**src/rtl/serial_subtractor_if.sv**
```systemverilog
// -----------------------------------------------------------------------------
// serial_subtractor_if
//
// Operand/result bundle for the bit-serial subtractor.
//
//   Load      start strobe, active-high (master -> slave)
//   A         minuend, WIDTH bits        (master -> slave)
//   B         subtrahend, WIDTH bits     (master -> slave)
//   D         registered difference A - B mod 2^WIDTH (slave -> master)
//   Borrow    unsigned borrow-out, 1 iff A < B        (slave -> master)
//   Overflow  signed overflow of A - B                (slave -> master)
//   Busy      subtraction in progress                 (slave -> master)
//   Done      one-cycle pulse, results valid          (slave -> master)
//
// The master modport is the operand source (board top level / testbench),
// the slave modport is the subtractor itself.
// -----------------------------------------------------------------------------
interface serial_subtractor_if #(
    parameter int WIDTH = 8
);
    logic             Load;
    logic [WIDTH-1:0] A;
    logic [WIDTH-1:0] B;
    logic [WIDTH-1:0] D;
    logic             Borrow;
    logic             Overflow;
    logic             Busy;
    logic             Done;

    modport master (
        output Load, A, B,
        input  D, Borrow, Overflow, Busy, Done
    );

    modport slave (
        input  Load, A, B,
        output D, Borrow, Overflow, Busy, Done
    );
endinterface : serial_subtractor_if

```
**src/rtl/serial_subtractor.sv**
```systemverilog
// -----------------------------------------------------------------------------
// serial_subtractor
//
// Bit-serial two's-complement subtractor D = A - B. Operands are captured on
// an accepted Load, then one bit per clock is processed LSB first through a
// single full-subtractor cell with a registered borrow. After WIDTH shift
// cycles the difference, unsigned borrow and signed overflow are registered
// and Done pulses for one cycle.
//
// Ports:
//   Clock    system clock, rising-edge active
//   Resetn   asynchronous, active-low reset
//   bus      serial_subtractor_if.slave
//              Load/A/B in; D/Borrow/Overflow/Busy/Done out
//
// Load is accepted in IDLE and in DONE (back-to-back operation, one result
// every WIDTH+1 cycles); while Busy it is ignored.
// -----------------------------------------------------------------------------
module serial_subtractor #(
    parameter int WIDTH = 8
) (
    input  logic                 Clock,
    input  logic                 Resetn,
    serial_subtractor_if.slave   bus
);

    localparam int            CW   = (WIDTH > 2) ? $clog2(WIDTH) : 1;
    localparam logic [CW-1:0] LAST = CW'(WIDTH - 1);

    typedef enum logic [1:0] {
        IDLE  = 2'd0,
        SHIFT = 2'd1,
        DONE  = 2'd2
    } state_t;

    state_t           state;
    state_t           state_next;

    logic [WIDTH-1:0] sa;          // minuend shift register
    logic [WIDTH-1:0] sb;          // subtrahend shift register
    logic [WIDTH-1:0] res;         // partial result, filled from the MSB end
    logic             bor;         // registered borrow between bit slices
    logic [CW-1:0]    count;
    logic             a_sign;
    logic             b_sign;

    logic [WIDTH-1:0] d_q;
    logic             borrow_q;
    logic             overflow_q;

    logic             busy;
    logic             done;

    // Full-subtractor cell on the current LSBs.
    logic             d_bit;
    logic             bor_next;
    logic [WIDTH-1:0] d_final;
    logic             start;

    assign d_bit    = sa[0] ^ sb[0] ^ bor;
    assign bor_next = (~sa[0] & sb[0]) | (~(sa[0] ^ sb[0]) & bor);
    // Result as it will look once this cycle's bit has been shifted in.
    assign d_final  = {d_bit, res[WIDTH-1:1]};
    assign start    = bus.Load && ((state == IDLE) || (state == DONE));

    // ---------------------------------------------------------------- state reg
    // NOTE: sequential state uses non-blocking (<=) so every flop samples the
    // pre-edge values; blocking here would create order-dependent races.
    always_ff @(posedge Clock or negedge Resetn) begin
        if (!Resetn) begin
            state <= IDLE;
        end else begin
            state <= state_next;
        end
    end

    // --------------------------------------------------------------- next state
    // NOTE: state_next gets a default before the case so that no path leaves it
    // unassigned, which would otherwise infer a latch.
    always_comb begin
        state_next = state;
        unique case (state)
            IDLE:    if (bus.Load) state_next = SHIFT;
            SHIFT:   if (count == LAST) state_next = DONE;
            DONE:    state_next = bus.Load ? SHIFT : IDLE;
            default: state_next = IDLE;
        endcase
    end

    // ------------------------------------------------------------------ outputs
    always_comb begin
        busy = 1'b0;
        done = 1'b0;
        unique case (state)
            SHIFT:   busy = 1'b1;
            DONE:    done = 1'b1;
            default: ;
        endcase
    end

    // ----------------------------------------------------------------- datapath
    // NOTE: every datapath register is reset, not just the FSM, so an operation
    // abandoned by reset leaves no residue in the shift chain or outputs.
    always_ff @(posedge Clock or negedge Resetn) begin
        if (!Resetn) begin
            sa         <= '0;
            sb         <= '0;
            res        <= '0;
            bor        <= 1'b0;
            count      <= '0;
            a_sign     <= 1'b0;
            b_sign     <= 1'b0;
            d_q        <= '0;
            borrow_q   <= 1'b0;
            overflow_q <= 1'b0;
        end else if (start) begin
            sa     <= bus.A;
            sb     <= bus.B;
            res    <= '0;
            bor    <= 1'b0;
            count  <= '0;
            a_sign <= bus.A[WIDTH-1];
            b_sign <= bus.B[WIDTH-1];
        end else if (state == SHIFT) begin
            sa    <= sa >> 1;
            sb    <= sb >> 1;
            res   <= d_final;
            bor   <= bor_next;
            count <= count + 1'b1;
            // Visible results change only on the transition into DONE.
            if (count == LAST) begin
                d_q        <= d_final;
                borrow_q   <= bor_next;
                overflow_q <= (a_sign != b_sign) && (d_bit != a_sign);
            end
        end
    end

    assign bus.D        = d_q;
    assign bus.Borrow   = borrow_q;
    assign bus.Overflow = overflow_q;
    assign bus.Busy     = busy;
    assign bus.Done     = done;

endmodule : serial_subtractor

```
**src/flat_wrapper.sv**
```systemverilog
// flat-port wrapper written by rule: the top's interface ports become plain ports
module serial_subtractor_flat 
#(
    parameter int WIDTH = 8
)
  (Clock, Resetn, bus_Load, bus_A, bus_B, bus_D, bus_Borrow, bus_Overflow, bus_Busy, bus_Done);
  serial_subtractor_if #(.WIDTH(WIDTH)) bus_i ();
  input  logic Clock;
  input  logic Resetn;
  input wire logic [$bits(bus_i.Load)-1:0] bus_Load;
  input wire logic [$bits(bus_i.A)-1:0] bus_A;
  input wire logic [$bits(bus_i.B)-1:0] bus_B;
  output wire logic [$bits(bus_i.D)-1:0] bus_D;
  output wire logic [$bits(bus_i.Borrow)-1:0] bus_Borrow;
  output wire logic [$bits(bus_i.Overflow)-1:0] bus_Overflow;
  output wire logic [$bits(bus_i.Busy)-1:0] bus_Busy;
  output wire logic [$bits(bus_i.Done)-1:0] bus_Done;
  assign bus_i.Load = bus_Load;
  assign bus_i.A = bus_A;
  assign bus_i.B = bus_B;
  assign bus_D = bus_i.D;
  assign bus_Borrow = bus_i.Borrow;
  assign bus_Overflow = bus_i.Overflow;
  assign bus_Busy = bus_i.Busy;
  assign bus_Done = bus_i.Done;
  serial_subtractor #(.WIDTH(WIDTH)) u_core (.Clock(Clock), .Resetn(Resetn), .bus(bus_i));
endmodule
```
**config.mk**
```make
export PLATFORM = asap7
export DESIGN_NAME = serial_subtractor_flat
export DESIGN_NICKNAME = d
export VERILOG_FILES = /design/src/rtl/serial_subtractor_if.sv /design/src/rtl/serial_subtractor.sv /design/src/flat_wrapper.sv
export SDC_FILE = /design/constraint.sdc
export NUM_CORES = 1
export LEC_CHECK = 0
export BUFFER_PORTS_ARGS = -buffer_cell BUFx2_ASAP7_75t_R
export CORE_ASPECT_RATIO = 1.25
export CORE_MARGIN = 1
export CORE_UTILIZATION = 40
export CORNER = BC
export CTS_CLUSTER_DIAMETER = 20
export DETAILED_ROUTE_END_ITERATION = 6
export SLEW_MARGIN = 20
export SYNTH_ARGS = -nofsm -noshare
export SYNTH_HDL_FRONTEND = slang
export SYNTH_SLANG_ARGS = --single-unit
export TNS_END_PERCENT = 30
```
**constraint.sdc**
```tcl
# times in ps, capacitances in fF
create_clock -name Clock -period 170 [get_ports Clock]
set_input_delay 42.5 -clock Clock [delete_from_list [all_inputs] [get_ports Clock]]
set_output_delay 42.5 -clock Clock [all_outputs]
set_load 1 [all_outputs]
```
==> Word-level counts from Yosys, hierarchy flattened <==
Index checks and enable logic that the tools add are counted.
{ "totals": {"wordCells": 50, "input_bits": 19, "regBits": 42} }
{ "op_classes": {"muxes": 16, "n_bitwise": 8, "n_reduce_logical": 7, "eq_ne": 7, "n_addsub": 1} }
{ "ops": {"columns": ["operator", "count"], "rows": [
  ["8-bit 2-to-1 mux", 6],
  ["3-bit 2-to-1 mux", 2],
  ["2-bit case mux with 3 select lines", 1],
  ["1-bit 2-to-1 mux", 5],
  ["2-bit 2-to-1 mux", 2],
  ["3-bit by 1-bit adder with 3-bit output (second input constant)", 1],
  ["3-bit equality test (second input constant)", 1],
  ["1-bit inverter", 3],
  ["3-bit AND reduction", 1],
  ["1-bit bitwise AND", 2],
  ["2-bit by 1-bit equality test with 1-bit output (second input constant)", 1],
  ["2-bit equality test (second input constant)", 1],
  ["1-bit logical AND", 2],
  ["2-bit logical NOT", 1],
  ["1-bit != test", 2],
  ["2-bit by 1-bit != test with 1-bit output (second input constant)", 1],
  ["2-bit != test (second input constant)", 1],
  ["2-bit AND reduction", 1],
  ["2-bit nonzero test", 1],
  ["1-bit bitwise XOR", 2],
  ["1-bit logical OR", 1],
  ["1-bit bitwise OR", 1]
]} }

==> Logic depth before layout (Yosys ltp) <==
Gate-level depths: netlist of the first run.
{ "logic_depth": {"depth_word": 6, "ltp_mapped": 5, "mapped_depth_nobuf": 5} }

==> Least setup slack after synthesis of the first run <==
No wires, ideal clock.
{ "synth_timing": {"path_type": "flip-flop to flip-flop", "startpoint": "register u_core.bor", "endpoint": "register u_core.overflow_q, in the netlist u_core.bus.Overflow", "arrival_ps": 155.1, "setup_slack_ps": 0.1, "period_less_slack_ps": 169.9, "n_path_buf": 0, "stages_incl_launch_ff": 6, "required_time_ps": 155.3, "cell_sequence": "DFFASRHQNx1 > INVx1 > FAx1 > INVx1 > AND3x1 > OA31x2"} }
{ "synth_between": {"elab_chain_len": 3} }
{ "synth_rtl": {"columns": ["item", "line", "source"], "rows": [
  ["start, declared", "serial_subtractor.sv:42", "logic bor;"],
  ["start signal, assigned", "serial_subtractor.sv:128", "bor <= bor_next;"],
  ["1-bit bitwise XOR", "serial_subtractor.sv:60", "assign d_bit = sa[0] ^ sb[0] ^ bor;"],
  ["net u_core.d_bit", "serial_subtractor.sv:55", "logic d_bit;"],
  ["1-bit != test", "serial_subtractor.sv:134", "overflow_q <= (a_sign != b_sign) && (d_bit != a_sign);"],
  ["1-bit logical AND", "serial_subtractor.sv:134", null],
  ["end signal, assigned", "serial_subtractor.sv:134", null],
  ["end, declared", "serial_subtractor.sv:49", "logic overflow_q;"]
]} }
The timed path passes the listed nets, and every way through them passes these cells.
A chain may end at the register's enable or synchronous reset.

==> Worst setup path after layout of the first run <==
{ "layout_timing": {"startpoint": "register u_core.state[1]", "endpoint": "output port bus_Done"} }
{ "layout_between": {"elab_chain_len": 2} }
{ "layout_rtl": {"columns": ["item", "line", "source"], "rows": [
  ["start, declared", "serial_subtractor.sv:36", "state_t state;"],
  ["start signal, assigned", "serial_subtractor.sv:73", "state <= state_next;"],
  ["2-bit equality test", "serial_subtractor.sv:94", "unique case (state)"],
  ["1-bit 2-to-1 mux", "serial_subtractor.sv:94", null],
  ["end, declared", "flat_wrapper.sv:17", "output wire logic [$bits(bus_i.Done)-1:0] bus_Done;"]
]} }
Every way passes these cells.

==> results of run 1 <==
[synthesized netlist by cell type, drive strengths merged]
library cell	number	area, um^2
AO221	4	0.583
OA21	1	0.102
BUF	15	1.28
AO31	12	2.80
DFFASRHQN	41	15.5
OR5	1	0.117
NAND2	2	0.233
NOR3	1	0.160
AND2	2	0.175
NOR2	2	0.175
OR3	11	0.962
OAI22	8	1.17
AO21	18	1.59
AND4	10	1.02
AND3	20	1.75
INV	36	1.57
OAI21	1	0.117
AOI21	8	0.933
TIEHI	1	0.0437
OA31	1	0.219
FA	1	0.204
[layer usage]
metal,vias to the layer above,global-route usage [%]
M1,807,-
M2,1179,13.2
M3,101,14.1
M4,23,1.73
M5,0,1.83
M6,0,0
M7,-,0
[logic make-up (layout without fill, tap and decap cells)]
group | Yosys count | count (layout) | share of synthesized area, %
flops | 41 | 41 | 50.5
other cells | 1 | 41 | 0.142
simple gates | 49 | 49 | 14.9
compound gates | 53 | 53 | 24.4
buf+inv | 51 | 100 | 9.29
fa+ha+maj | 1 | 1 | 0.664
[registers in the layout (all words and copies together) (netlist names)]
signal,count
u_core.a_sign,1
u_core.b_sign,1
u_core.bor,1
u_core.bus.Borrow,1
u_core.bus.D,8
u_core.bus.Overflow,1
u_core.count,3
u_core.res,7
u_core.sa,8
u_core.sb,8
u_core.state,2
[worst min-delay path by stage]
stage / start / end / slack (ps) / depth (start not counted)
finish: Resetn / u_core.sb[5]$_DFFE_PN0P_ / 8 / 1
global route: Resetn / u_core.sb[5]$_DFFE_PN0P_ / 8 / 1
CTS: Resetn / u_core.sb[5]$_DFFE_PN0P_ / 10 / 1
detailed placement: u_core.res[1]$_DFFE_PN0P_ / u_core.res[1]$_DFFE_PN0P_ / 39 / 1
global placement: u_core.res[1]$_DFFE_PN0P_ / u_core.res[1]$_DFFE_PN0P_ / 39 / 1
floorplan: Resetn / u_core.a_sign$_DFFE_PN0P_ / 26 / 0
[stage by stage]
stage / total power, W / setup TNS, ps / instances / hold WS, ps
6_report: 0.00203 / -21.8 / 357 / 8.44
5_1_grt: 0.00211 / -59.9 / 357 / 7.76
4_1_cts: 0.00198 / -56.4 / 350 / 9.83
3_5_place_dp: 0.00174 / -5.95 / 338 / 38.7
3_3_place_gp: 0.00173 / -2.78 / 338 / 38.7
2_1_floorplan: 0.00156 / 0 / 236 / 25.6
[worst max-delay path, stage by stage (launching register included)]
cell	delay, ps
DFFASRHQNx1	52
INVx2	11
BUFx6f	14
AND2x4	13
BUFx6f	11
[final cells by class]
| class | instances | area, um^2 | area share [%] |
|---|---|---|---|
| clock buffers | 6 | 0.598 | 1.52 |
| inverters | 36 | 1.62 | 4.11 |
| multi-input cells | 103 | 12.4 | 31.6 |
| well taps | 72 | 2.10 | 5.33 |
| flip-flops and latches | 41 | 15.5 | 39.5 |
| tie cells | 41 | 1.79 | 4.56 |
| repair buffers | 58 | 5.28 | 13.4 |
[timing repair]
action                     4_1_cts  5_1_grt
setup endpoints to repair        3       32
gates resized for setup         11        8
pin swaps                        1        2
hold endpoints to repair         0        0
cloned                           0        1
setup buffers                    6        7
[report_power, final]
| part | internal [W] | total, W | switching, W |
|---|---|---|---|
| clock network | 0.0000797 | 0.000193 | 0.000113 |
| registers | 0.000617 | 0.000741 | 0.000124 |
| logic | 0.000584 | 0.00110 | 0.000516 |
| total | 0.00128 | 0.00203 | 0.000753 |
[cells in the final DEF, fill, tap and decap left out, types with 10 or more instances in the layout]
cell type	count
OR3x1	11
AND3x1	20
INVx1	34
BUFx2	33
AO31x2	12
DFFASRHQNx1	41
BUFx3	18
AO21x1	16
TIEHIx1	41
AND4x1	10
==> flow_results.xml, run 1 <==
<?xml version="1.0" encoding="UTF-8"?>
<metrics>
  <group name="routing">
    <metric name="detailroute.wirelength.m4" unit="um">35</metric>
    <metric name="wirelength" unit="um">575</metric>
    <metric name="detail_route.drc_violations" unit="">0</metric>
    <metric name="via_per_inst" unit="">5.91</metric>
    <metric name="route.top_layer_used" unit="">M5</metric>
    <metric name="route.layer.m2.wl" unit="um">216</metric>
    <metric name="ant_nets" unit="">0</metric>
    <metric name="dr_total_vias" unit="">2110</metric>
    <metric name="wl_per_cell" unit="um">1.61</metric>
    <metric name="routed-wl-m3" unit="um">307</metric>
    <metric name="drt_pass1_iterations" unit="">4</metric>
    <metric name="first_iter_violations" unit="">33</metric>
  </group>
  <group name="cts">
    <metric name="worst_setup_hold_path_clk_slew" unit="ps">24</metric>
    <metric name="root_buffer" unit="">BUFx2</metric>
    <metric name="cts.sinks" unit="">41</metric>
    <metric name="cts-root-to-sink-buffers" unit="">2</metric>
    <metric name="worst_skew_pair.late_latency" unit="ps">40</metric>
    <metric name="tritoncts" unit="">done</metric>
    <metric name="numCtsBuffers" unit="">5</metric>
    <metric name="cts-htree-levels" unit="">2</metric>
    <metric name="cts_hold_repair.buffers" unit="">0</metric>
  </group>
  <group name="die">
    <metric name="num_io_pins" unit="">31</metric>
    <metric name="die_area" unit="um^2">116</metric>
    <metric name="core_region_area" unit="um^2">75.6</metric>
    <metric name="floorplan.initialDensity" unit="%">40.7</metric>
    <metric name="fp.dieW" unit="um">9.84</metric>
    <metric name="fp-row-count" unit="">36</metric>
    <metric name="die_h" unit="um">11.8</metric>
  </group>
  <group name="yosys">
    <metric name="yosysWarnings" unit="">1</metric>
    <metric name="synth_seq_cells" unit="">41</metric>
    <metric name="post_synth_inst_count" unit="">196</metric>
    <metric name="syn-mean-instance-area" unit="um^2">0.157</metric>
    <metric name="yosysSeqAreaShare" unit="%">50.5</metric>
    <metric name="yosys.cell_types.count" unit="">25</metric>
    <metric name="syn_area" unit="um^2">30.7</metric>
  </group>
  <group name="pwr">
    <metric name="leak_pwr" unit="nW">18.2</metric>
    <metric name="pwr_density_cell" unit="nW/um^2">51700</metric>
    <metric name="vdd.ir_drop.worst" unit="mV">8.98</metric>
  </group>
  <group name="global_routing">
    <metric name="grt_first_pass_wirelength" unit="um">946</metric>
    <metric name="grt.total_usage" unit="%">6.36</metric>
    <metric name="global_route.overflow_total" unit="">0</metric>
    <metric name="largest_net_degree_at_the_start_of_global_routing" unit="">23</metric>
    <metric name="number_of_global_route_vias_before_repair" unit="">2026</metric>
  </group>
  <group name="layout">
    <metric name="final_layout_size_suffix_gt1_share" unit="%">29.8</metric>
    <metric name="n_fill_cell" unit="">395</metric>
    <metric name="final_nets" unit="">306</metric>
    <metric name="postLayoutCoreUtil" unit="%">52.1</metric>
    <metric name="diodes" unit="">0</metric>
    <metric name="area.growth.synth_to_final" unit="%">28.0</metric>
    <metric name="final_cell_area" unit="um^2">39.4</metric>
  </group>
  <group name="placement">
    <metric name="globalplace.congestion" unit="">0.522</metric>
    <metric name="place.detailed.hpwl" unit="um">408</metric>
    <metric name="place_area" unit="um^2">37.0</metric>
    <metric name="portBuffers" unit="">30</metric>
    <metric name="place_ws" unit="ps">-5.95</metric>
  </group>
  <group name="worst_setup_path">
    <metric name="worst-setup-path-type" unit="">reg2out</metric>
    <metric name="crit-reg2reg-capture" unit="">u_core.bus.Borrow$_DFFE_PN0P_</metric>
    <metric name="worst_setup_path_endpoint" unit="">bus_Done</metric>
    <metric name="critPathMaxFanout" unit="">4</metric>
    <metric name="type_of_origin_of_the_critical_path" unit="">flop</metric>
    <metric name="r2r_cells" unit="">5</metric>
    <metric name="r2r_start" unit="">u_core.state[0]$_DFFE_PN0P_</metric>
    <metric name="worstSetupStartpoint" unit="">u_core.state[1]$_DFFE_PN0P_</metric>
    <metric name="critPathArrivalTime" unit="ps">140</metric>
    <metric name="crit_required" unit="ps">128</metric>
    <metric name="critical_path.endpoint_type" unit="">primary output</metric>
    <metric name="worst-r2r-setup-slack" unit="ps">-0.9</metric>
  </group>
  <group name="timing">
    <metric name="clock.fmax" unit="GHz">5.48</metric>
    <metric name="post-route-period-util" unit="%">107</metric>
    <metric name="layout_min_cycle_time" unit="ps">183</metric>
    <metric name="layout_setup_ws" unit="ps">-12.6</metric>
    <metric name="timing_worst_slew_pin_value" unit="ps">72.5</metric>
    <metric name="setup_repair_after_global_routing_missed_its_margin" unit="">yes</metric>
    <metric name="timing.max_slew.rel_slack" unit="%">77.3</metric>
    <metric name="drv_slew" unit="">0</metric>
    <metric name="finalSetupViolations" unit="">5</metric>
    <metric name="report.final.hold_viol_count" unit="">0</metric>
    <metric name="clock-skew-final" unit="ps">3.98</metric>
  </group>
  <group name="run">
    <metric name="timing.max_cap.violations" unit="">0</metric>
  </group>
  <group name="run_status">
    <metric name="run_status" unit="">finished, violations left</metric>
    <metric name="failed_checks" unit="">negative setup slack</metric>
  </group>
  <group name="min_path">
    <metric name="holdCritPathClass" unit="">in2async</metric>
  </group>
</metrics>
(Power assumes the default switching activity.)
==> run 2, diff against run 1 <==
--- a/config.mk
+++ b/config.mk
@@ -12,6 +12,7 @@
 export CORNER = BC
 export CTS_CLUSTER_DIAMETER = 20
 export DETAILED_ROUTE_END_ITERATION = 6
+export SKIP_LAST_GASP = 1
 export SLEW_MARGIN = 20
 export SYNTH_ARGS = -nofsm -noshare
 export SYNTH_HDL_FRONTEND = slang
==> constraint.sdc (replaced) <==
# times in ps, capacitances in fF
create_clock -name Clock -period 150 [get_ports Clock]
set_input_delay 37.5 -clock Clock [delete_from_list [all_inputs] [get_ports Clock]]
set_output_delay 37.5 -clock Clock [all_outputs]
set_load 1 [all_outputs]
==> flow_results.xml, run 2 (synthesis results as in run 1) <==
<?xml version="1.0" encoding="UTF-8"?>
<metrics>
  <group name="cts">
    <metric name="worst_setup_hold_path_clk_slew" unit="ps">28</metric>
    <metric name="tritoncts" unit="">done</metric>
    <metric name="numCtsBuffers" unit="">5</metric>
    <metric name="cts-htree-levels" unit="">2</metric>
    <metric name="cts.sinks" unit="">41</metric>
    <metric name="root_buffer" unit="">BUFx2</metric>
    <metric name="worst_skew_pair.late_latency" unit="ps">39</metric>
    <metric name="cts-root-to-sink-buffers" unit="">2</metric>
  </group>
  <group name="worst_setup_path">
    <metric name="cell_chain_of_the_critical_path" unit="">INVx2, BUFx6f, NAND2x2, INVx2, BUFx3</metric>
    <metric name="path_delay_family" unit="">flip-flops</metric>
    <metric name="critPathArrivalTime" unit="ps">146</metric>
    <metric name="cp_num_buf_inv" unit="">4</metric>
    <metric name="crit_required" unit="ps">113</metric>
    <metric name="critical_path.endpoint_type" unit="">primary output</metric>
    <metric name="worst-setup-path-type" unit="">reg2out</metric>
    <metric name="critical-path-slowest-cell" unit="">DFFASRHQNx1</metric>
    <metric name="type_of_origin_of_the_critical_path" unit="">flop</metric>
    <metric name="timing.critical_path.mode_cell" unit="">INVx2</metric>
    <metric name="slowest_delay" unit="ps">57</metric>
    <metric name="critPathMaxFanout" unit="">3</metric>
  </group>
  <group name="routing">
    <metric name="wl_per_cell" unit="um">1.68</metric>
    <metric name="dr_total_vias" unit="">2223</metric>
    <metric name="detail_route.drc_violations" unit="">0</metric>
    <metric name="drt_pass1_iterations" unit="">2</metric>
    <metric name="via_per_inst" unit="">6.09</metric>
    <metric name="ant_nets" unit="">0</metric>
    <metric name="wirelength" unit="um">612</metric>
    <metric name="first_iter_violations" unit="">39</metric>
  </group>
  <group name="global_routing">
    <metric name="largest_net_degree_at_the_start_of_global_routing" unit="">17</metric>
    <metric name="global_route.overflow_total" unit="">0</metric>
    <metric name="grt_first_pass_wirelength" unit="um">996</metric>
    <metric name="grt.total_usage" unit="%">6.73</metric>
    <metric name="number_of_global_route_vias_before_repair" unit="">2098</metric>
  </group>
  <group name="layout">
    <metric name="multi_input_comb_area" unit="um^2">12.4</metric>
    <metric name="final_layout_size_suffix_gt1_share" unit="%">31.7</metric>
    <metric name="diodes" unit="">0</metric>
    <metric name="final_nets" unit="">313</metric>
    <metric name="n_fill_cell" unit="">417</metric>
    <metric name="area.growth.synth_to_final" unit="%">31.2</metric>
    <metric name="mostFrequentLayoutCells" unit="">DFFASRHQNx1, TIEHIx1, BUFx2</metric>
    <metric name="postLayoutCoreUtil" unit="%">53.4</metric>
    <metric name="register_area" unit="um^2">15.5</metric>
  </group>
  <group name="timing">
    <metric name="finalSetupViolations" unit="">41</metric>
    <metric name="layout_setup_ws" unit="ps">-33.7</metric>
    <metric name="finalHoldWorstSlack" unit="ps">9.77</metric>
    <metric name="report.final.hold_viol_count" unit="">0</metric>
    <metric name="timing_worst_slew_pin_value" unit="ps">68.4</metric>
    <metric name="timing.max_slew.rel_slack" unit="%">78.6</metric>
    <metric name="post-route-period-util" unit="%">122</metric>
    <metric name="clock-skew-final" unit="ps">3.25</metric>
    <metric name="setup_repair_after_global_routing_missed_its_margin" unit="">yes</metric>
    <metric name="layout_min_cycle_time" unit="ps">184</metric>
    <metric name="drv_slew" unit="">0</metric>
    <metric name="clock.fmax" unit="GHz">5.44</metric>
  </group>
  <group name="die">
    <metric name="floorplan.initialDensity" unit="%">40.7</metric>
    <metric name="num_io_pins" unit="">31</metric>
    <metric name="fp.dieW" unit="um">9.84</metric>
    <metric name="die_h" unit="um">11.8</metric>
    <metric name="core_region_area" unit="um^2">75.6</metric>
    <metric name="fp-row-count" unit="">36</metric>
    <metric name="die_area" unit="um^2">116</metric>
  </group>
  <group name="pwr">
    <metric name="vdd.ir_drop.worst" unit="mV">11.7</metric>
    <metric name="total_power" unit="W">0.00239</metric>
    <metric name="pwr_density_cell" unit="nW/um^2">59300</metric>
    <metric name="leak_pwr" unit="nW">19.3</metric>
  </group>
  <group name="run_status">
    <metric name="failed_checks" unit="">negative setup slack</metric>
    <metric name="run_status" unit="">finished, violations left</metric>
  </group>
  <group name="placement">
    <metric name="place.detailed.hpwl" unit="um">413</metric>
    <metric name="globalplace.congestion" unit="">0.511</metric>
    <metric name="portBuffers" unit="">30</metric>
  </group>
  <group name="run">
    <metric name="timing.max_cap.violations" unit="">0</metric>
  </group>
  <group name="min_path">
    <metric name="holdCritPathClass" unit="">in2async</metric>
  </group>
</metrics>
==> run 2: cell types whose count changed in the layout (fill, tap and decap cells not counted), moves of 2 or more <==
cell,change
BUFx6f,+4
INVx2,+2
BUFx3,+2
BUFx4f,-2
==> run 2: what timing repair did <==
| item | CTS | global route |
|---|---|---|
| endpoints found under the setup margin | 29 | 50 |
| hold endpoints to repair | 10 | 0 |
| setup buffers | 10 | 5 |
| pin swaps | 3 | 11 |
| gates resized for setup | 11 | 5 |
| cloned | 1 | 0 |
| hold buffers | 1 | 0 |
==> run 2: where the power goes <==
group	internal (W)	leakage, nW	total (W)	switching [W]
registers	0.000699	4.77	0.000833	0.000134
clock network	0.0000942	0.495	0.000230	0.000136
logic	0.000716	14.1	0.00133	0.000612
==> run 2: cell type report <==
type,count,share of cell area [%]
sequential,41,38.5
multi-input combinational,103,30.8
timing repair buffer,65,15.3
tap,72,5.21
tie,41,4.45
inverter,36,4.01
clock buffer,6,1.48
clock inverter,1,0.181
==> run 2: metal layers <==
layer,up-vias,wire length (um),GRT usage (%)
M1,822,-,-
M2,1279,223,13.6
M3,99,328,14.9
M4,23,38,2.11
M5,0,22,2.05
M6,0,0,0
M7,-,0,0
==> run 2: path summary, 6_finish.rpt <==
check | slack (ps) | cells after the start | from | end
min in group Clock | 11 | 2 | bus_B[0] | u_core.sb[0]$_DFFE_PN0P_
worst min register to register | 40 | 1 | u_core.res[1]$_DFFE_PN0P_ | u_core.res[1]$_DFFE_PN0P_
worst max register to register | -18 | 6 | u_core.state[0]$_DFFE_PN0P_ | u_core.res[3]$_DFFE_PN0P_
worst min-delay path | 10 | 2 | Resetn | u_core.sb[4]$_DFFE_PN0P_
worst max-delay path | -34 | 5 | u_core.state[0]$_DFFE_PN0P_ | bus_Busy
max in group asynchronous | 94 | 3 | Resetn | u_core.state[0]$_DFFE_PN0P_
==> run 2: through the flow <==
stage / setup WS, ps / setup TNS, ps / instance area, um^2 / std cells
floorplan: -19.9 / -22.1 / 32.5 / 236
global placement: -19.2 / -47.3 / 37.8 / 343
detailed placement: -23.9 / -55.3 / 37.8 / 343
CTS: -35.4 / -608 / 39.9 / 362
global route: -38.9 / -715 / 40.3 / 365
finish: -33.7 / -553 / 40.3 / 365
==> run 3, diff against run 2 <==
--- a/config.mk
+++ b/config.mk
@@ -12,6 +12,7 @@
 export CORNER = BC
 export CTS_CLUSTER_DIAMETER = 20
 export DETAILED_ROUTE_END_ITERATION = 6
+export PLACE_DENSITY = 0.74
 export SKIP_LAST_GASP = 1
 export SLEW_MARGIN = 20
 export SYNTH_ARGS = -nofsm -noshare
==> flow_results.xml, run 3 (synthesis results as in run 1) <==
<?xml version="1.0" encoding="UTF-8"?>
<metrics>
  <group name="run_status">
    <metric name="run_status" unit="">finished, violations left</metric>
    <metric name="failed_checks" unit="">negative setup slack</metric>
  </group>
  <group name="worst_setup_path">
    <metric name="cp_num_buf_inv" unit="">3</metric>
    <metric name="worst-setup-path-type" unit="">reg2out</metric>
    <metric name="cell_chain_of_the_critical_path" unit="">BUFx3, BUFx6f, AND2x4, BUFx6f</metric>
    <metric name="slowest_delay" unit="ps">51</metric>
    <metric name="critical_path.endpoint_type" unit="">primary output</metric>
    <metric name="timing.critical_path.mode_cell" unit="">BUFx6f</metric>
    <metric name="critical-path-slowest-cell" unit="">DFFASRHQNx1</metric>
    <metric name="critPathMaxFanout" unit="">3</metric>
    <metric name="worstSetupStartpoint" unit="">u_core.state[0]$_DFFE_PN0P_</metric>
    <metric name="path_delay_family" unit="">flip-flops</metric>
    <metric name="crit_required" unit="ps">113</metric>
    <metric name="critPathArrivalTime" unit="ps">147</metric>
    <metric name="type_of_origin_of_the_critical_path" unit="">flop</metric>
    <metric name="r2r_start" unit="">u_core.state[0]$_DFFE_PN0P_</metric>
  </group>
  <group name="routing">
    <metric name="dr_total_vias" unit="">2155</metric>
    <metric name="routed-wl-m3" unit="um">310</metric>
    <metric name="wl_per_cell" unit="um">1.60</metric>
    <metric name="ant_nets" unit="">0</metric>
    <metric name="wirelength" unit="um">581</metric>
    <metric name="first_iter_violations" unit="">67</metric>
    <metric name="route.layer.m2.wl" unit="um">196</metric>
    <metric name="detailroute.wirelength.m4" unit="um">53</metric>
    <metric name="detail_route.drc_violations" unit="">0</metric>
    <metric name="drt_pass1_iterations" unit="">2</metric>
    <metric name="via_per_inst" unit="">5.95</metric>
  </group>
  <group name="layout">
    <metric name="final_nets" unit="">309</metric>
    <metric name="postLayoutCoreUtil" unit="%">52.4</metric>
    <metric name="mostFrequentLayoutCells" unit="">DFFASRHQNx1, TIEHIx1, INVx1, BUFx2, BUFx3</metric>
    <metric name="final_cell_area" unit="um^2">39.6</metric>
    <metric name="diodes" unit="">0</metric>
    <metric name="layout.cells.non_filler" unit="">362</metric>
    <metric name="area.growth.synth_to_final" unit="%">28.7</metric>
    <metric name="final_layout_size_suffix_gt1_share" unit="%">31.0</metric>
  </group>
  <group name="timing">
    <metric name="clock-skew-final" unit="ps">4.24</metric>
    <metric name="drv_slew" unit="">0</metric>
    <metric name="setup_repair_after_global_routing_missed_its_margin" unit="">yes</metric>
    <metric name="timing_worst_slew_pin_value" unit="ps">65.3</metric>
    <metric name="layout_min_cycle_time" unit="ps">184</metric>
    <metric name="clock.fmax" unit="GHz">5.42</metric>
    <metric name="timing.max_slew.rel_slack" unit="%">79.6</metric>
    <metric name="report.final.hold_viol_count" unit="">0</metric>
    <metric name="finalSetupViolations" unit="">34</metric>
    <metric name="layout_setup_ws" unit="ps">-34.4</metric>
    <metric name="post-route-period-util" unit="%">123</metric>
  </group>
  <group name="cts">
    <metric name="worst_setup_hold_path_clk_slew" unit="ps">27</metric>
    <metric name="worst_skew_pair.late_latency" unit="ps">41</metric>
    <metric name="numCtsBuffers" unit="">5</metric>
    <metric name="cts_hold_repair.buffers" unit="">0</metric>
    <metric name="root_buffer" unit="">BUFx2</metric>
    <metric name="cts.sinks" unit="">41</metric>
    <metric name="tritoncts" unit="">done</metric>
    <metric name="cts-root-to-sink-buffers" unit="">2</metric>
    <metric name="cts-htree-levels" unit="">2</metric>
  </group>
  <group name="pwr">
    <metric name="vdd.ir_drop.worst" unit="mV">10.8</metric>
    <metric name="leak_pwr" unit="nW">18.3</metric>
    <metric name="internal_power" unit="W">0.00147</metric>
    <metric name="power.sequential.fraction" unit="%">35.5</metric>
    <metric name="combPwrFrac" unit="%">55.0</metric>
    <metric name="pwr_density_cell" unit="nW/um^2">59100</metric>
    <metric name="netSwitchingFraction" unit="%">37.2</metric>
    <metric name="pwr-share-clk" unit="%">9.5</metric>
    <metric name="p_switching" unit="W">0.000871</metric>
  </group>
  <group name="die">
    <metric name="fp.dieW" unit="um">9.84</metric>
    <metric name="die_area" unit="um^2">116</metric>
    <metric name="fp-row-count" unit="">36</metric>
    <metric name="core_region_area" unit="um^2">75.6</metric>
    <metric name="floorplan.initialDensity" unit="%">40.7</metric>
    <metric name="die_h" unit="um">11.8</metric>
    <metric name="num_io_pins" unit="">31</metric>
  </group>
  <group name="placement">
    <metric name="place_ws" unit="ps">-14.6</metric>
    <metric name="place_area" unit="um^2">37.5</metric>
    <metric name="place_inst" unit="">343</metric>
    <metric name="place.detailed.hpwl" unit="um">389</metric>
    <metric name="globalplace.congestion" unit="">0.504</metric>
    <metric name="portBuffers" unit="">30</metric>
  </group>
  <group name="min_path">
    <metric name="holdCritPathClass" unit="">in2async</metric>
  </group>
  <group name="global_routing">
    <metric name="number_of_global_route_vias_before_repair" unit="">2060</metric>
    <metric name="grt.total_usage" unit="%">6.25</metric>
    <metric name="global_route.overflow_total" unit="">0</metric>
    <metric name="grt_first_pass_wirelength" unit="um">940</metric>
    <metric name="largest_net_degree_at_the_start_of_global_routing" unit="">42</metric>
  </group>
  <group name="run">
    <metric name="timing.max_cap.violations" unit="">0</metric>
  </group>
</metrics>
==> run 3: cell types whose count changed in the layout (fill, tap and decap cells not counted), moves of 2 or more <==
cell and delta:
BUFx6f -7, INVx1 +2, BUFx3 +3, INVx2 -2
==> run 3: worst register-to-register path, delay by kind of cell (launching register included) <==
| kind | cells | stage delay, ps |
|---|---|---|
| flip-flops | 1 | 51 |
| AO/OA/AOI/OAI | 2 | 55 |
| buffers and inverters | 3 | 53 |
==> run 3: layout make-up <==
type	instances	area, um^2
Clock inverter	1	0.0729
Timing Repair Buffer	61	5.42
Sequential cell	41	15.5
Tap cell	72	2.10
Multi-Input combinational cell	103	12.4
Tie cell	41	1.79
Inverter	36	1.59
Fill cell	407	36.0
Clock buffer	7	0.612
==> run 3: through the flow <==
step	total power [W]	hold WS [ps]	setup TNS, ps
after floorplan	0.00176	20.6	-22.1
after global placement	0.00201	38.7	-56.3
after detailed placement	0.00202	39.4	-71.2
after CTS	0.00231	8.72	-304
after global routing	0.00243	5.61	-601
final	0.00234	7.59	-421
==> run 3: power groups by stage <==
stage | Clock (W) | Sequential, W | Combinational, W
after floorplan | 0 | 0.000836 | 0.000929
after global placement | 0 | 0.000842 | 0.00116
after detailed placement | 0 | 0.000845 | 0.00118
after CTS | 0.000227 | 0.000832 | 0.00125
after global routing | 0.000237 | 0.000842 | 0.00135
final | 0.000223 | 0.000830 | 0.00129
==> run 3: path summary, 6_finish.rpt <==
check / to / slack [ps] / cells past startpoint
worst max-delay path: bus_Done / -34 / 4
worst min-delay path: u_core.sb[5]$_DFFE_PN0P_ / 8 / 2
worst max register to register: u_core.res[3]$_DFFE_PN0P_ / -22 / 5
worst min register to register: u_core.bus.D[5]$_DFFE_PN0P_ / 39 / 1
max in group asynchronous: u_core.sa[3]$_DFFE_PN0P_ / 125 / 2
min in group Clock: u_core.sb[1]$_DFFE_PN0P_ / 10 / 2
==> run 3: what timing repair did <==
item,4_1_cts,5_1_grt
setup buffers,6,7
gates resized for setup,11,3
setup endpoints to repair,27,46
endpoints found under the hold margin,0,0
cloned,1,2
pin swaps,2,4
==> run 3: per-layer routing <==
layer | track usage, % | vias to the layer above | share of wire [%]
M4 | 2.04 | 21 | 9.1
M1 | - | 815 | -
M6 | 0 | 0 | 0
M7 | 0 | - | 0
M2 | 12.5 | 1196 | 34
M5 | 1.98 | 0 | 3.6
M3 | 13.9 | 123 | 53
